`src/rtl/movavg_drv.sv`:
```
// Feeds a movavg core from a valid/ready stream: a small FIFO supplies din on each read pulse,
// and a tag pipeline marks which dout values are real results to forward downstream.
module movavg_drv #(
  parameter int DEPTH   = 4,
  parameter int RES_LAT = 5
) (
  input  logic        clk,
  input  logic        reset,
  input  logic [63:0] in_data,
  input  logic        in_valid,
  output logic        in_ready,
  input  logic        read,
  output logic [63:0] din,
  input  logic [63:0] dout,
  output logic [63:0] out_data,
  output logic        out_valid,
  input  logic        out_ready,
  output logic        underrun,
  output logic        overrun
);

  localparam int PW = $clog2(DEPTH);
  localparam int CW = PW + 1;
  localparam logic [CW-1:0] FULL_CNT = CW'(DEPTH);

  logic [63:0]        mem_q [DEPTH];
  logic [PW-1:0]      wr_ptr_q, rd_ptr_q;
  logic [CW-1:0]      count_q, count_d;
  logic [63:0]        din_q;
  logic [63:0]        out_data_q;
  logic               out_valid_q, out_valid_d;
  logic               underrun_q, overrun_q;
  logic [RES_LAT-1:0] tag_q;

  logic push, pop, empty, capture, hold_free;

  assign empty     = (count_q == '0);
  assign in_ready  = (count_q < FULL_CNT);
  assign push      = in_valid && in_ready;
  assign pop       = read && !empty;
  assign capture   = tag_q[RES_LAT-1];
  assign hold_free = !out_valid_q || out_ready;

  always_comb begin
    count_d = count_q;
    case ({push, pop})
      2'b10:   count_d = count_q + 1'b1;
      2'b01:   count_d = count_q - 1'b1;
      default: count_d = count_q;
    endcase
  end

  always_comb begin
    out_valid_d = out_valid_q;
    if (capture && hold_free) begin
      out_valid_d = 1'b1;
    end else if (!capture && out_valid_q && out_ready) begin
      out_valid_d = 1'b0;
    end
  end

  // Storage has no reset; the pointers alone decide what is live.
  always_ff @(posedge clk) begin
    if (push) begin
      mem_q[wr_ptr_q] <= in_data;
    end
  end

  always_ff @(posedge clk or negedge reset) begin
    if (!reset) begin
      wr_ptr_q   <= '0;
      rd_ptr_q   <= '0;
      count_q    <= '0;
      din_q      <= '0;
      underrun_q <= 1'b0;
    end else begin
      count_q <= count_d;
      if (push) begin
        wr_ptr_q <= wr_ptr_q + 1'b1;
      end
      if (pop) begin
        rd_ptr_q <= rd_ptr_q + 1'b1;
      end
      if (read) begin
        din_q <= pop ? mem_q[rd_ptr_q] : '0;
      end
      if (read && empty) begin
        underrun_q <= 1'b1;
      end
    end
  end

  // Stage RES_LAT-1 holds a read's tag during the cycle before edge E0+RES_LAT.
  always_ff @(posedge clk or negedge reset) begin
    if (!reset) begin
      tag_q[0] <= 1'b0;
    end else begin
      tag_q[0] <= pop;
    end
  end

  generate
    for (genvar gi = 1; gi < RES_LAT; gi++) begin : g_tag
      always_ff @(posedge clk or negedge reset) begin
        if (!reset) begin
          tag_q[gi] <= 1'b0;
        end else begin
          tag_q[gi] <= tag_q[gi-1];
        end
      end
    end
  endgenerate

  always_ff @(posedge clk or negedge reset) begin
    if (!reset) begin
      out_data_q  <= '0;
      out_valid_q <= 1'b0;
      overrun_q   <= 1'b0;
    end else begin
      out_valid_q <= out_valid_d;
      if (capture && hold_free) begin
        out_data_q <= dout;
      end
      if (capture && !hold_free) begin
        overrun_q <= 1'b1;
      end
    end
  end

  assign din       = din_q;
  assign out_data  = out_data_q;
  assign out_valid = out_valid_q;
  assign underrun  = underrun_q;
  assign overrun   = overrun_q;

endmodule

```
`config.mk`:
```
export PLATFORM = ihp-sg13g2
export DESIGN_NAME = movavg_drv
export DESIGN_NICKNAME = d
export VERILOG_FILES = /design/src/rtl/movavg_drv.sv
export SDC_FILE = /design/constraint.sdc
export NUM_CORES = 1
export LEC_CHECK = 0
export BUFFER_PORTS_ARGS = -buffer_cell sg13g2_buf_4
export CAP_MARGIN = 20
export CORE_ASPECT_RATIO = 0.9
export CORE_MARGIN = 20
export CORE_UTILIZATION = 51
export CTS_BUF_LIST = sg13g2_buf_4 sg13g2_buf_8 sg13g2_buf_16
export CTS_CLUSTER_DIAMETER = 50
export CTS_CLUSTER_SIZE = 7
export DETAILED_ROUTE_END_ITERATION = 10
export PLACE_DENSITY = 0.78
export SLEW_MARGIN = 20
export SYNTH_ARGS = -nofsm -noshare
export SYNTH_HDL_FRONTEND = slang
export SYNTH_SLANG_ARGS = --single-unit
export TNS_END_PERCENT = 30
```
`constraint.sdc`:
```
create_clock -name clk -period 1 [get_ports clk]
set_input_delay 0.3 -clock clk [delete_from_list [all_inputs] [get_ports clk]]
set_output_delay 0.3 -clock clk [all_outputs]
set_load 0.01 [all_outputs]
```
=== Yosys cells after proc, flatten, opt, wreduce, memory -nomap -nowiden ===
Memories as Yosys holds them, arrays and structs flattened.
Cells that the tools add are included.

* Bits in registers: 143
* Latch bits: 0
* Memory bits (writable): 256
* ROM bits: 0
* Input bits: 133
* Output and inout port bits: 132
* Word-level logic and storage cells: 42
* Memories kept: 1

{| class="wikitable"
|+ Memories
! name !! depth !! bits a word !! read ports !! clocked after Yosys merged registers in !! wr ports !! RTL line !! text
|-
| mem_q || 4 || 64 || 1 || 0 || 1 || 26 || <nowiki>logic [63:0] mem_q [DEPTH];</nowiki>
|}

* Add/sub/neg operators: 4
* $mul: 0
* Div/mod/pow operators: 0
* $lt $le $gt $ge: 1
* Equal/unequal tests: 2
* Shift-type cells: 0
* Muxes and demuxes: 6
* Bitwise logic cells: 0
* Reduce and logical (&&, ||, !) cells: 15

{| class="wikitable"
|+ Operators with widths
! kind !! number
|-
| $mux W64 || 1
|-
| $logic_and A1 B1 Y1 || 7
|-
| $pmux W3 S2 || 1
|-
| $add A2 B1 Y2 const B || 2
|-
| $logic_not A1 Y1 || 4
|-
| $mux W1 || 4
|-
| $reduce_bool A2 Y1 || 2
|-
| $add A3 B1 Y3 const B || 1
|-
| $logic_not A3 Y1 || 1
|-
| $lt A3 B3 Y1 const B || 1
|-
| $sub A3 B1 Y3 const B || 1
|-
| $eq A2 B1 Y1 const B || 1
|-
| $eq A2 B2 Y1 const B || 1
|-
| $logic_or A1 B1 Y1 || 1
|}

=== Logic depth before layout (Yosys ltp) ===
Gate-level depths: netlist of the first run.

* Word-level depth: 5
* Mapped depth: 7
* Depth with buffers taken out: 3

=== Worst setup path before layout of the first run ===
OpenSTA, ideal clock, no wires.

* Path kind: in2reg
* Start: in in_valid
* End: mem mem_q[3][10]
* Setup time: 122 ps
* Arrival time: 904 ps
* Data required time: 878 ps
* Path slack: -25 ps
* Stages: 5
* Buffers on the path: 2
* Cells stage by stage: nand3b_1 > nor2_2 > buf_8 > buf_16 > mux2_1

* Longest elaborated chain between the ends: 3

{| class="wikitable"
|+ RTL lines
! item !! RTL line !! text
|-
| start: declaration || 10 || <nowiki>input logic in_valid,</nowiki>
|-
| $logic_and A1 B1 Y1 || 39 || <nowiki>assign push = in_valid && in_ready;</nowiki>
|-
| $mux W1 || 64 || <nowiki>if (push) begin</nowiki>
|-
| $mux W1 (implied by the code) || 65 || <nowiki>mem_q[wr_ptr_q] <= in_data;</nowiki>
|-
| end: declaration || 26 ||
|}

No other way between the ends.

=== Worst setup path after layout of the first run ===
* Start: reg count_q[2]
* End: mem mem_q[0][57]

* Longest elaborated chain between the ends: 4

{| class="wikitable"
|+ RTL lines
! item !! RTL line !! text
|-
| start: declaration || 28 || <nowiki>logic [CW-1:0] count_q, count_d;</nowiki>
|-
| start signal: assignment || 77 || <nowiki>count_q <= count_d;</nowiki>
|-
| $lt A3 B3 Y1 || 38 || <nowiki>assign in_ready = (count_q < FULL_CNT);</nowiki>
|-
| $logic_and A1 B1 Y1 || 39 ||
|-
| $mux W1 || 64 ||
|-
| $mux W1 (implied by the code) || 65 ||
|}

No other way between the ends.

==> reports/results.ini, run 1 <==
[detailed_routing]
wl_per_cell_um=35.5
wl_um=62000
ant_nets=0
vias=10000
drcViolationCount=0
drtPass1Iterations=4
vias_per_cell=5.73
drt_iter0_markers=327

[timing]
slew_headroom=0.897
min_period_ns=1.08
finalClockSkew_ns=0.00573
rsz0062_at_grt=true
drv_fanout=1
maxSlewViolCount=0
worst_pin_slew_ns=0.257
finalWorstSetupSlack_ns=-0.0807
min_period_over_period=1.08
setup-violations-final=176
fmax_mhz=925
finalHoldViolations=0

[global_routing]
grt_pass1_wl_um=91000
grt_use_total=0.0960
grt_pass1_vias=11200
antenna_found_initial=0
grt_start_max_net_pins=17
overflow=0

[clock_tree]
clk_latency_ns=0.39
htree_levels=4
ctsHoldBuffers=0
clk_pin_slew_ns=0.02
cts.sinks=399
clockRootBuffer=buf_8
cts_tree=built
cts_made_buffers=80
cts.path.max_buffers=3

[power_and_ir_drop]
swShare=0.199
clockPowerShare=0.240
intPower_mw=58.0
seqPwrFrac=0.488
vdd.ir_drop.worst_mv=28.1
p_comb_frac=0.272
p_leak_nw=1520
power.density_nw_per_um2=1640
switchingPower_mw=14.4

[floorplan]
die_h_um=274
start_util=0.517
fp.dieW_um=300
num_rows=61
coreArea_um2=59800
fp.dieArea_um2=82000
nWellTaps=0
ioPinCount=265

[synthesis]
ys_top_cells_by_area=dfrbpq_1 63%, mux2_1 19%, mux4_1 7.9%
synth_top_cell_by_area=dfrbpq_1
ys_ff_latch=399
yosysWarningCount=1
syn_inst=1017
synth.avg_cell_area_um2=30.4
mappedNetlistArea_um2=30900
yosysMostFrequentCell=dfrbpq_1
synth_top_area_frac=0.632
yosys-top-cells-count=399 x dfrbpq_1, 322 x mux2_1, 65 x nor2b_1
yosysSeqAreaShare=0.632
synth_ff_type=dfrbpq_1
ys_types=24

[placement]
dp_slack_ns=-0.286
port_buffers=264
dpl.cell_count=1630
place_area_um2=37900
gp_congestion=0.576
hpwl_um=43900

[worst_setup_path]
critical_path_class=reg2reg
start_kind=register
crit_required_ns=1.27
path_max_fanout=8
cp_data_arrival_time_ns=1.35
reg2regPathDepth=5
end_kind=register

[min_path]
hold_path_class=in2reg
hold_depth=2

[layout]
fillCellCount=2085
final_util=0.737
area_growth_pct=42.4
fin_nets=1863
stdcell_area_um2=44000
antennaDiodeCount=0
layout-drive-gt1-share=0.352
stdcell_count=1749

[run_status]
status=finished, violations left
violations=fanout limit, setup timing

[job]
maxCapViolations=0

## final cells by class
type	instances	area [um^2]	share of cell area
tie	256	1860	0.0422
clock buffer	83	3720	0.0845
timing repair buffer	443	8510	0.193
sequential	399	19800	0.449
clock inverter	18	120	0.00272
inverter	7	50.8	0.00115
multi-input combinational	543	10000	0.227
## power groups by stage
stage | clock (mW) | sequential, mW | combinational (mW)
2_1_floorplan | 0 | 34.1 | 10.6
3_3_place_gp | 0 | 34.4 | 16.8
3_5_place_dp | 0 | 34.7 | 17.0
4_1_cts | 17.4 | 35.1 | 18.9
5_1_grt | 18.0 | 35.9 | 20.7
6_report | 17.3 | 35.3 | 19.7
## state kept, by name, summed over array words and instances (netlist names)
register / flops
overrun: 1
wr_ptr_q: 2
out_data: 64
din: 64
tag_q: 4
count_q: 3
rd_ptr_q: 2
mem_q: 256
underrun: 1
capture: 1
out_valid: 1
## layer usage
| layer | part of all wire | global-route usage | up-vias | wire length [um] |
|---|---|---|---|---|
| Metal3 | 0.44 | 0.152 | 71 | 27000 |
| Metal1 | - | - | 5282 | - |
| Metal2 | 0.55 | 0.241 | 4671 | 34400 |
| Metal5 | 0.000097 | 0 | - | 6 |
| Metal4 | 0.010 | 0 | 2 | 630 |
## repair_timing
item / CTS / global route
setup endpoints to repair: 401 / 451
cloned: 0 / 0
resized for setup: 219 / 81
setup buffers: 10 / 10
pin swaps: 4 / 6
## cell families after synthesis
kind of cell | Yosys count | synth area share
DFF | 399 | 0.632
muxes | 386 | 0.268
other | 1 | 0.000235
xor gates and xnor gates | 6 | 0.00282
and+or+nand+nor | 82 | 0.0249
buffers and inverters | 74 | 0.0446
AOI/OAI and AO/OA | 69 | 0.0277
## worst paths after layout
kind                             from      endpoint  slack, ns
setup reg to reg           count_q[2]  mem_q[0][57]      -0.08
hold reg to reg              tag_q[3]       capture       0.19
hold / removal                dout[9]   out_data[9]       0.10
max in group asynchronous       reset  out_data[36]       0.29
min in group asynchronous       reset  out_data[49]       0.29
setup / recovery           count_q[2]  mem_q[0][57]      -0.08
## through the flow
stage / power (mW) / hold WS [ns] / TNS, ns
finish: 72.3 / 0.104 / -6.23
global route: 74.6 / 0.0518 / -18.47
CTS: 71.4 / 0.0549 / -7.59
detailed placement: 51.7 / 0.189 / -66.22
global placement: 51.2 / 0.185 / -61.76
floorplan: 44.7 / 0.184 / -4.58
## critical path: stages, from the launching register on
cell	delay, ns
dfrbpq_2	0.20
nand2b_2	0.14
nor3_2	0.20
buf_8	0.17
buf_16	0.10
mux2_1	0.16
## layout by cell type, fill, tap and decap left out, drive strengths merged, types with 3 or more instances in the layout
cell type,instances
nand2b,4
xnor2,5
mux2,322
nor2,3
a21o,64
nor2b,65
o21ai,4
nor3,4
dfrbpq,399
inv,25
buf,526
tiehi,256
mux4,64
Note: power is estimated with default switching activity, not from simulation.
==> run 2, diff against run 1 <==
- CORE_UTILIZATION: 51 -> 57
- PLACE_DENSITY: 0.78 -> 0.82
- clock period: 1 -> 1.1 ns (I/O delays scaled with it)
==> run 2 against run 1 <==
The run still ends with fanout limit, setup timing unresolved. Highest routed layer unchanged. Total power decreased by 12%. Die area shrank 9.1%. Critical path depth up 1. Sequential power decreased by 9.9%. Wire length grew 3.6%. Count of clock-buffer cells in the layout decreased by 2.
==> reports/results.ini, run 2 (synthesis gave the netlist of run 1 again) <==
[clock_tree]
ctsHoldBuffers=0
clk_pin_slew_ns=0.02
clk_latency_ns=0.39
cts.sinks=399
cts.path.max_buffers=3
cts_made_buffers=75
htree_levels=4
cts_tree=built
clockRootBuffer=buf_8

[worst_setup_path]
path_max_fanout=6
start_kind=register
crit_required_ns=1.37
critical_path_class=reg2reg
end_kind=register
cp_data_arrival_time_ns=1.39

[timing]
finalHoldViolations=0
finalWorstSetupSlack_ns=-0.0197
finalClockSkew_ns=0.00996
drv_fanout=1
fmax_mhz=893
rsz0062_at_grt=true
min_period_over_period=1.02
worst_pin_slew_ns=0.246
slew_headroom=0.902
min_period_ns=1.12
setup-violations-final=2
maxSlewViolCount=0

[layout]
final_cell_mix=352 x dfrbpq_1, 322 x mux2_1, 256 x tiehi
largest_reg_flops=256
area_growth_pct=36.8
layout-drive-gt1-share=0.299
antennaDiodeCount=0
fin_nets=1843
largest-register=mem_q
final_common_cell=dfrbpq_1
stdcell_count=1719

[detailed_routing]
drt-metal2-wl_um=35700
wl_per_cell_um=37.4
vias_per_cell=6.03
drcViolationCount=0
wl_um=64200
drt_iter0_markers=503
dr_wl_metal4_um=930
drtPass1Iterations=4
ant_nets=0
wl_metal3_um=27600
vias=10400

[power_and_ir_drop]
vdd.ir_drop.worst_mv=20.8
swShare=0.203
p_comb_frac=0.256
intPower_mw=50.6
seqPwrFrac=0.501
clockPowerShare=0.243
power.density_nw_per_um2=1500
switchingPower_mw=12.9
p_leak_nw=1140

[placement]
hpwl_um=43800
dp_slack_ns=-0.177
dpl.cell_count=1618
port_buffers=264
gp_congestion=0.566

[global_routing]
grt_pass1_vias=11200
antenna_found_initial=0
grt_pass1_wl_um=87900
grt_use_total=0.102
grt_start_max_net_pins=17
overflow=0

[job]
maxCapViolations=0

[min_path]
hold_path_class=in2reg

[run_status]
status=finished, violations left
violations=fanout limit, setup timing

[floorplan]
fp.dieW_um=286
die_h_um=261
nWellTaps=0
num_rows=57
coreArea_um2=52800
start_util=0.585
ioPinCount=265
fp.dieArea_um2=74500

-- run 2: cell types whose count changed in the layout (fill, tap and decap cells not counted), sizes merged --
cell | previous run | this run
inv | 25 | 12
buf | 526 | 509
-- run 2: repair_timing --
item	4_1_cts	5_1_grt
resized for setup	13	110
setup buffers	1	14
pin swaps	1	3
setup endpoints to repair	24	232
hold endpoints to repair	0	0
-- run 2: worst paths after layout --
path / startpoint / depth (start not counted) / endpoint / slack (ns)
min: dout[23] / 2 / out_data[23] / 0.13
max reg2reg: count_q[2] / 6 / mem_q[1][23] / -0.02
min reg2reg: tag_q[0] / 0 / tag_q[1] / 0.19
min in group asynchronous: reset / 1 / out_data[33] / 0.20
max: count_q[2] / 6 / mem_q[1][23] / -0.02
max in group asynchronous: reset / 3 / out_data[13] / 0.51
-- run 2: worst max-delay path: stages (launching register included) --
cell,delay (ns)
dfrbpq_2,0.20
nand3b_1,0.19
nor2_2,0.15
buf_8,0.13
buf_16,0.08
buf_1,0.08
mux2_1,0.17
-- run 2: power by group through the flow --
stage | combinational, mW | sequential [mW] | clock (mW)
3_5_place_dp | 15.1 | 31.6 | 0
2_1_floorplan | 9.66 | 31.0 | 0
6_report | 16.3 | 31.8 | 15.4
5_1_grt | 17.2 | 32.3 | 16.0
3_3_place_gp | 14.8 | 31.3 | 0
4_1_cts | 15.4 | 31.5 | 15.4
-- run 2: metal layers --
layer	up-vias	GRT usage	part of all wire
Metal2	4979	0.248	0.56
Metal5	-	0	0.00011
Metal3	148	0.167	0.43
Metal1	5240	-	-
Metal4	2	0.000517	0.014
-- run 2: metrics by stage --
stage / util / hold WS (ns) / instance area [um^2] / TNS (ns) / power (mW)
final: 0.801 / 0.131 / 42300 / -0.0235 / 63.5
after CTS: 0.782 / 0.0640 / 41300 / -0.126 / 62.3
after global routing: 0.801 / 0.0818 / 42300 / -1.05 / 65.5
after detailed placement: 0.711 / 0.187 / 37600 / -31.02 / 46.6
after floorplan: - / 0.184 / 32800 / 0 / 40.7
after global placement: 0.711 / 0.186 / 37600 / -27.23 / 46.2
-- run 2: area by class of cell --
class	instances	area, um^2
sequential	399	19600
fill	1644	10500
multi-input combinational	543	10000
timing repair buffer	428	7100
clock buffer	81	3650
tie	256	1860
inverter	7	43.5
clock inverter	5	30.8
==> run 3, diff against run 2 <==
- ABC_AREA: default -> 1
==> run 3 against run 2 <==
The flow still finishes with violations (fanout limit, setup timing). Setup slack got worse by 0.0020 ns. Maximum frequency fell by 0.18%. Cell area rose by 2.6%. Largest cell class unchanged. Wire length rose by 14%. Flip-flop and latch count did not move. Combinational power rose by 3%. Global-route usage rose by 1.4 points. Area after synthesis rose by 6.0%. Cell count rose by 49%. Die area rose by 5.1%. Sequential power fell by 2%. Critical path type unchanged. Synthesized cell count rose by 76%.
==> reports/results.ini, run 3 <==
[worst_setup_path]
crit_required_ns=1.36
timing.rr.start=rd_ptr_q[0]
r2r_slack_ns=-0.02
reg2regPathDepth=8
start_kind=register
critical_path_class=reg2reg
reg2reg_to=din[34]
crit_path_start=rd_ptr_q[0]
path_max_fanout=7
cp_data_arrival_time_ns=1.38
end_kind=register
crit_path_end=din[34]

[synthesis]
mappedNetlistArea_um2=32800
ys_types=21
yosysMostFrequentCell=nand2_1
yosys-top-cells-count=526 x nand2_1, 399 x dfrbpq_1, 323 x o21ai_1
synth.avg_cell_area_um2=18.3
yosysWarningCount=1
synth_ff_type=dfrbpq_1
synthXorXnorAreaFrac=0.00133
synth-compound-area-share=0.0894
yosys.area_share.simple=0.174
yosysSeqAreaShare=0.596
synth_top_area_frac=0.596
synth_comb_area_leader=simple AND/OR/NAND/NOR gates
ys_top_cells_by_area=dfrbpq_1 60%, nand2_1 12%, o21ai_1 8.9%
syn_inst=1791
synth_top_cell_by_area=dfrbpq_1
synthMuxAreaShare=0.0354
ys_ff_latch=399

[layout]
largest_reg_flops=256
final_common_cell=nand2_1
final_cell_mix=524 x nand2_1, 376 x dfrbpq_1, 329 x buf_4
area_growth_pct=32.4
antennaDiodeCount=0
largest-register=mem_q
layout-drive-gt1-share=0.224
fin_nets=2673
stdcell_count=2557

[floorplan]
num_rows=59
fp.dieArea_um2=78300
die_h_um=268
fp.dieW_um=293
ioPinCount=265
coreArea_um2=56300
nWellTaps=0
start_util=0.582

[global_routing]
antenna_found_initial=0
grt_start_max_net_pins=17
grt_use_total=0.116
grt_pass1_vias=14700
overflow=0
grt_pass1_wl_um=108000

[clock_tree]
ctsHoldBuffers=0
clockRootBuffer=buf_8
cts_made_buffers=78
clk_pin_slew_ns=0.02
htree_levels=4
cts_tree=built
clk_latency_ns=0.40
cts.path.max_buffers=3
cts.sinks=399

[timing]
slew_headroom=0.904
maxSlewViolCount=0
finalClockSkew_ns=0.0162
drv_fanout=1
fmax_mhz=891
min_period_over_period=1.02
worst_pin_slew_ns=0.240
setup_tns_ns=-0.0322
min_period_ns=1.12
finalHoldViolations=0
rsz0062_at_grt=true
setup-violations-final=2
finalWorstSetupSlack_ns=-0.0218
holdWs_ns=0.127

[run_status]
status=finished, violations left
violations=fanout limit, setup timing

[placement]
gp_congestion=0.554
dpl.cell_count=2453
port_buffers=264
dp_slack_ns=-0.107
hpwl_um=52200

[min_path]
hold_path_class=in2reg
hold_depth=2

[detailed_routing]
vias=14800
drtPass1Iterations=5
ant_nets=0
drt_iter0_markers=907
wl_um=73100
drcViolationCount=0
wl_per_cell_um=28.6
vias_per_cell=5.81

[job]
maxCapViolations=0

[power_and_ir_drop]
finalPower_mw=63.8
p_leak_nw=1230
power.density_nw_per_um2=1470
vdd.ir_drop.worst_mv=37.1

-- run 3: changes by cell type after synthesis, moves of 130 or more --
| cell | delta |
|---|---|
| nand3_1 | +201 |
| nand2_1 | +524 |
| o21ai_1 | +319 |
| inv_1 | +130 |
| mux2_1 | -258 |
-- run 3: worst min-delay path by stage --
stage,startpoint,end,slack [ns]
floorplan,tag_q[3],capture,0.18
global placement,tag_q[3],capture,0.19
detailed placement,tag_q[3],capture,0.18
CTS,dout[20],out_data[20],0.07
global route,dout[30],out_data[30],0.07
finish,dout[36],out_data[36],0.13
-- run 3: final cells by class --
class	count	area, um^2
clock buffer	82	3700
clock inverter	15	96.2
fill	2082	12900
inverter	141	793
multi-input combinational	1125	9860
sequential	399	19600
tie	256	1860
timing repair buffer	539	7520
-- run 3: repair_timing --
action,CTS,global route
setup buffers,1,7
gates resized for setup,4,49
hold endpoints to repair,0,0
pin swaps,1,6
setup endpoints to repair,4,110
-- run 3: per-layer routing --
metal / GRT usage / vias to the layer above / wire, um / share of wire
Metal5: 0 / - / 15 / 0.00021
Metal3: 0.178 / 412 / 31000 / 0.42
Metal2: 0.296 / 6984 / 39500 / 0.54
Metal4: 0.00141 / 4 / 2600 / 0.036
Metal1: - / 7445 / - / -
-- run 3: kinds of logic after synthesis --
kind of cell    after synthesis
buf+inv                     266
simple gates                735
compound gates              323
mux                          64
flops                       399
other cells                   1
xor+xnor                      3
-- run 3: through the flow --
stage | cell area (um^2) | utilization
floorplan | 34600 | -
global placement | 39300 | 0.698
detailed placement | 39300 | 0.698
CTS | 43100 | 0.766
global route | 43400 | 0.771
finish | 43400 | 0.771
-- run 3: critical path, cell delays in order, from the launching register on --
cell and delay [ns]:
dfrbpq_1 0.19, inv_2 0.12, buf_8 0.12, buf_1 0.11
nand2_1 0.06, nand3_1 0.06, nand3_1 0.17, buf_4 0.13
o21ai_1 0.04
-- run 3: report_power, final --
part | internal [mW] | total (mW) | switching, mW
logic | 8.17 | 16.8 | 8.60
registers | 28.8 | 31.2 | 2.46
clock network | 10.8 | 15.8 | 4.97
total | 47.7 | 63.8 | 16.0
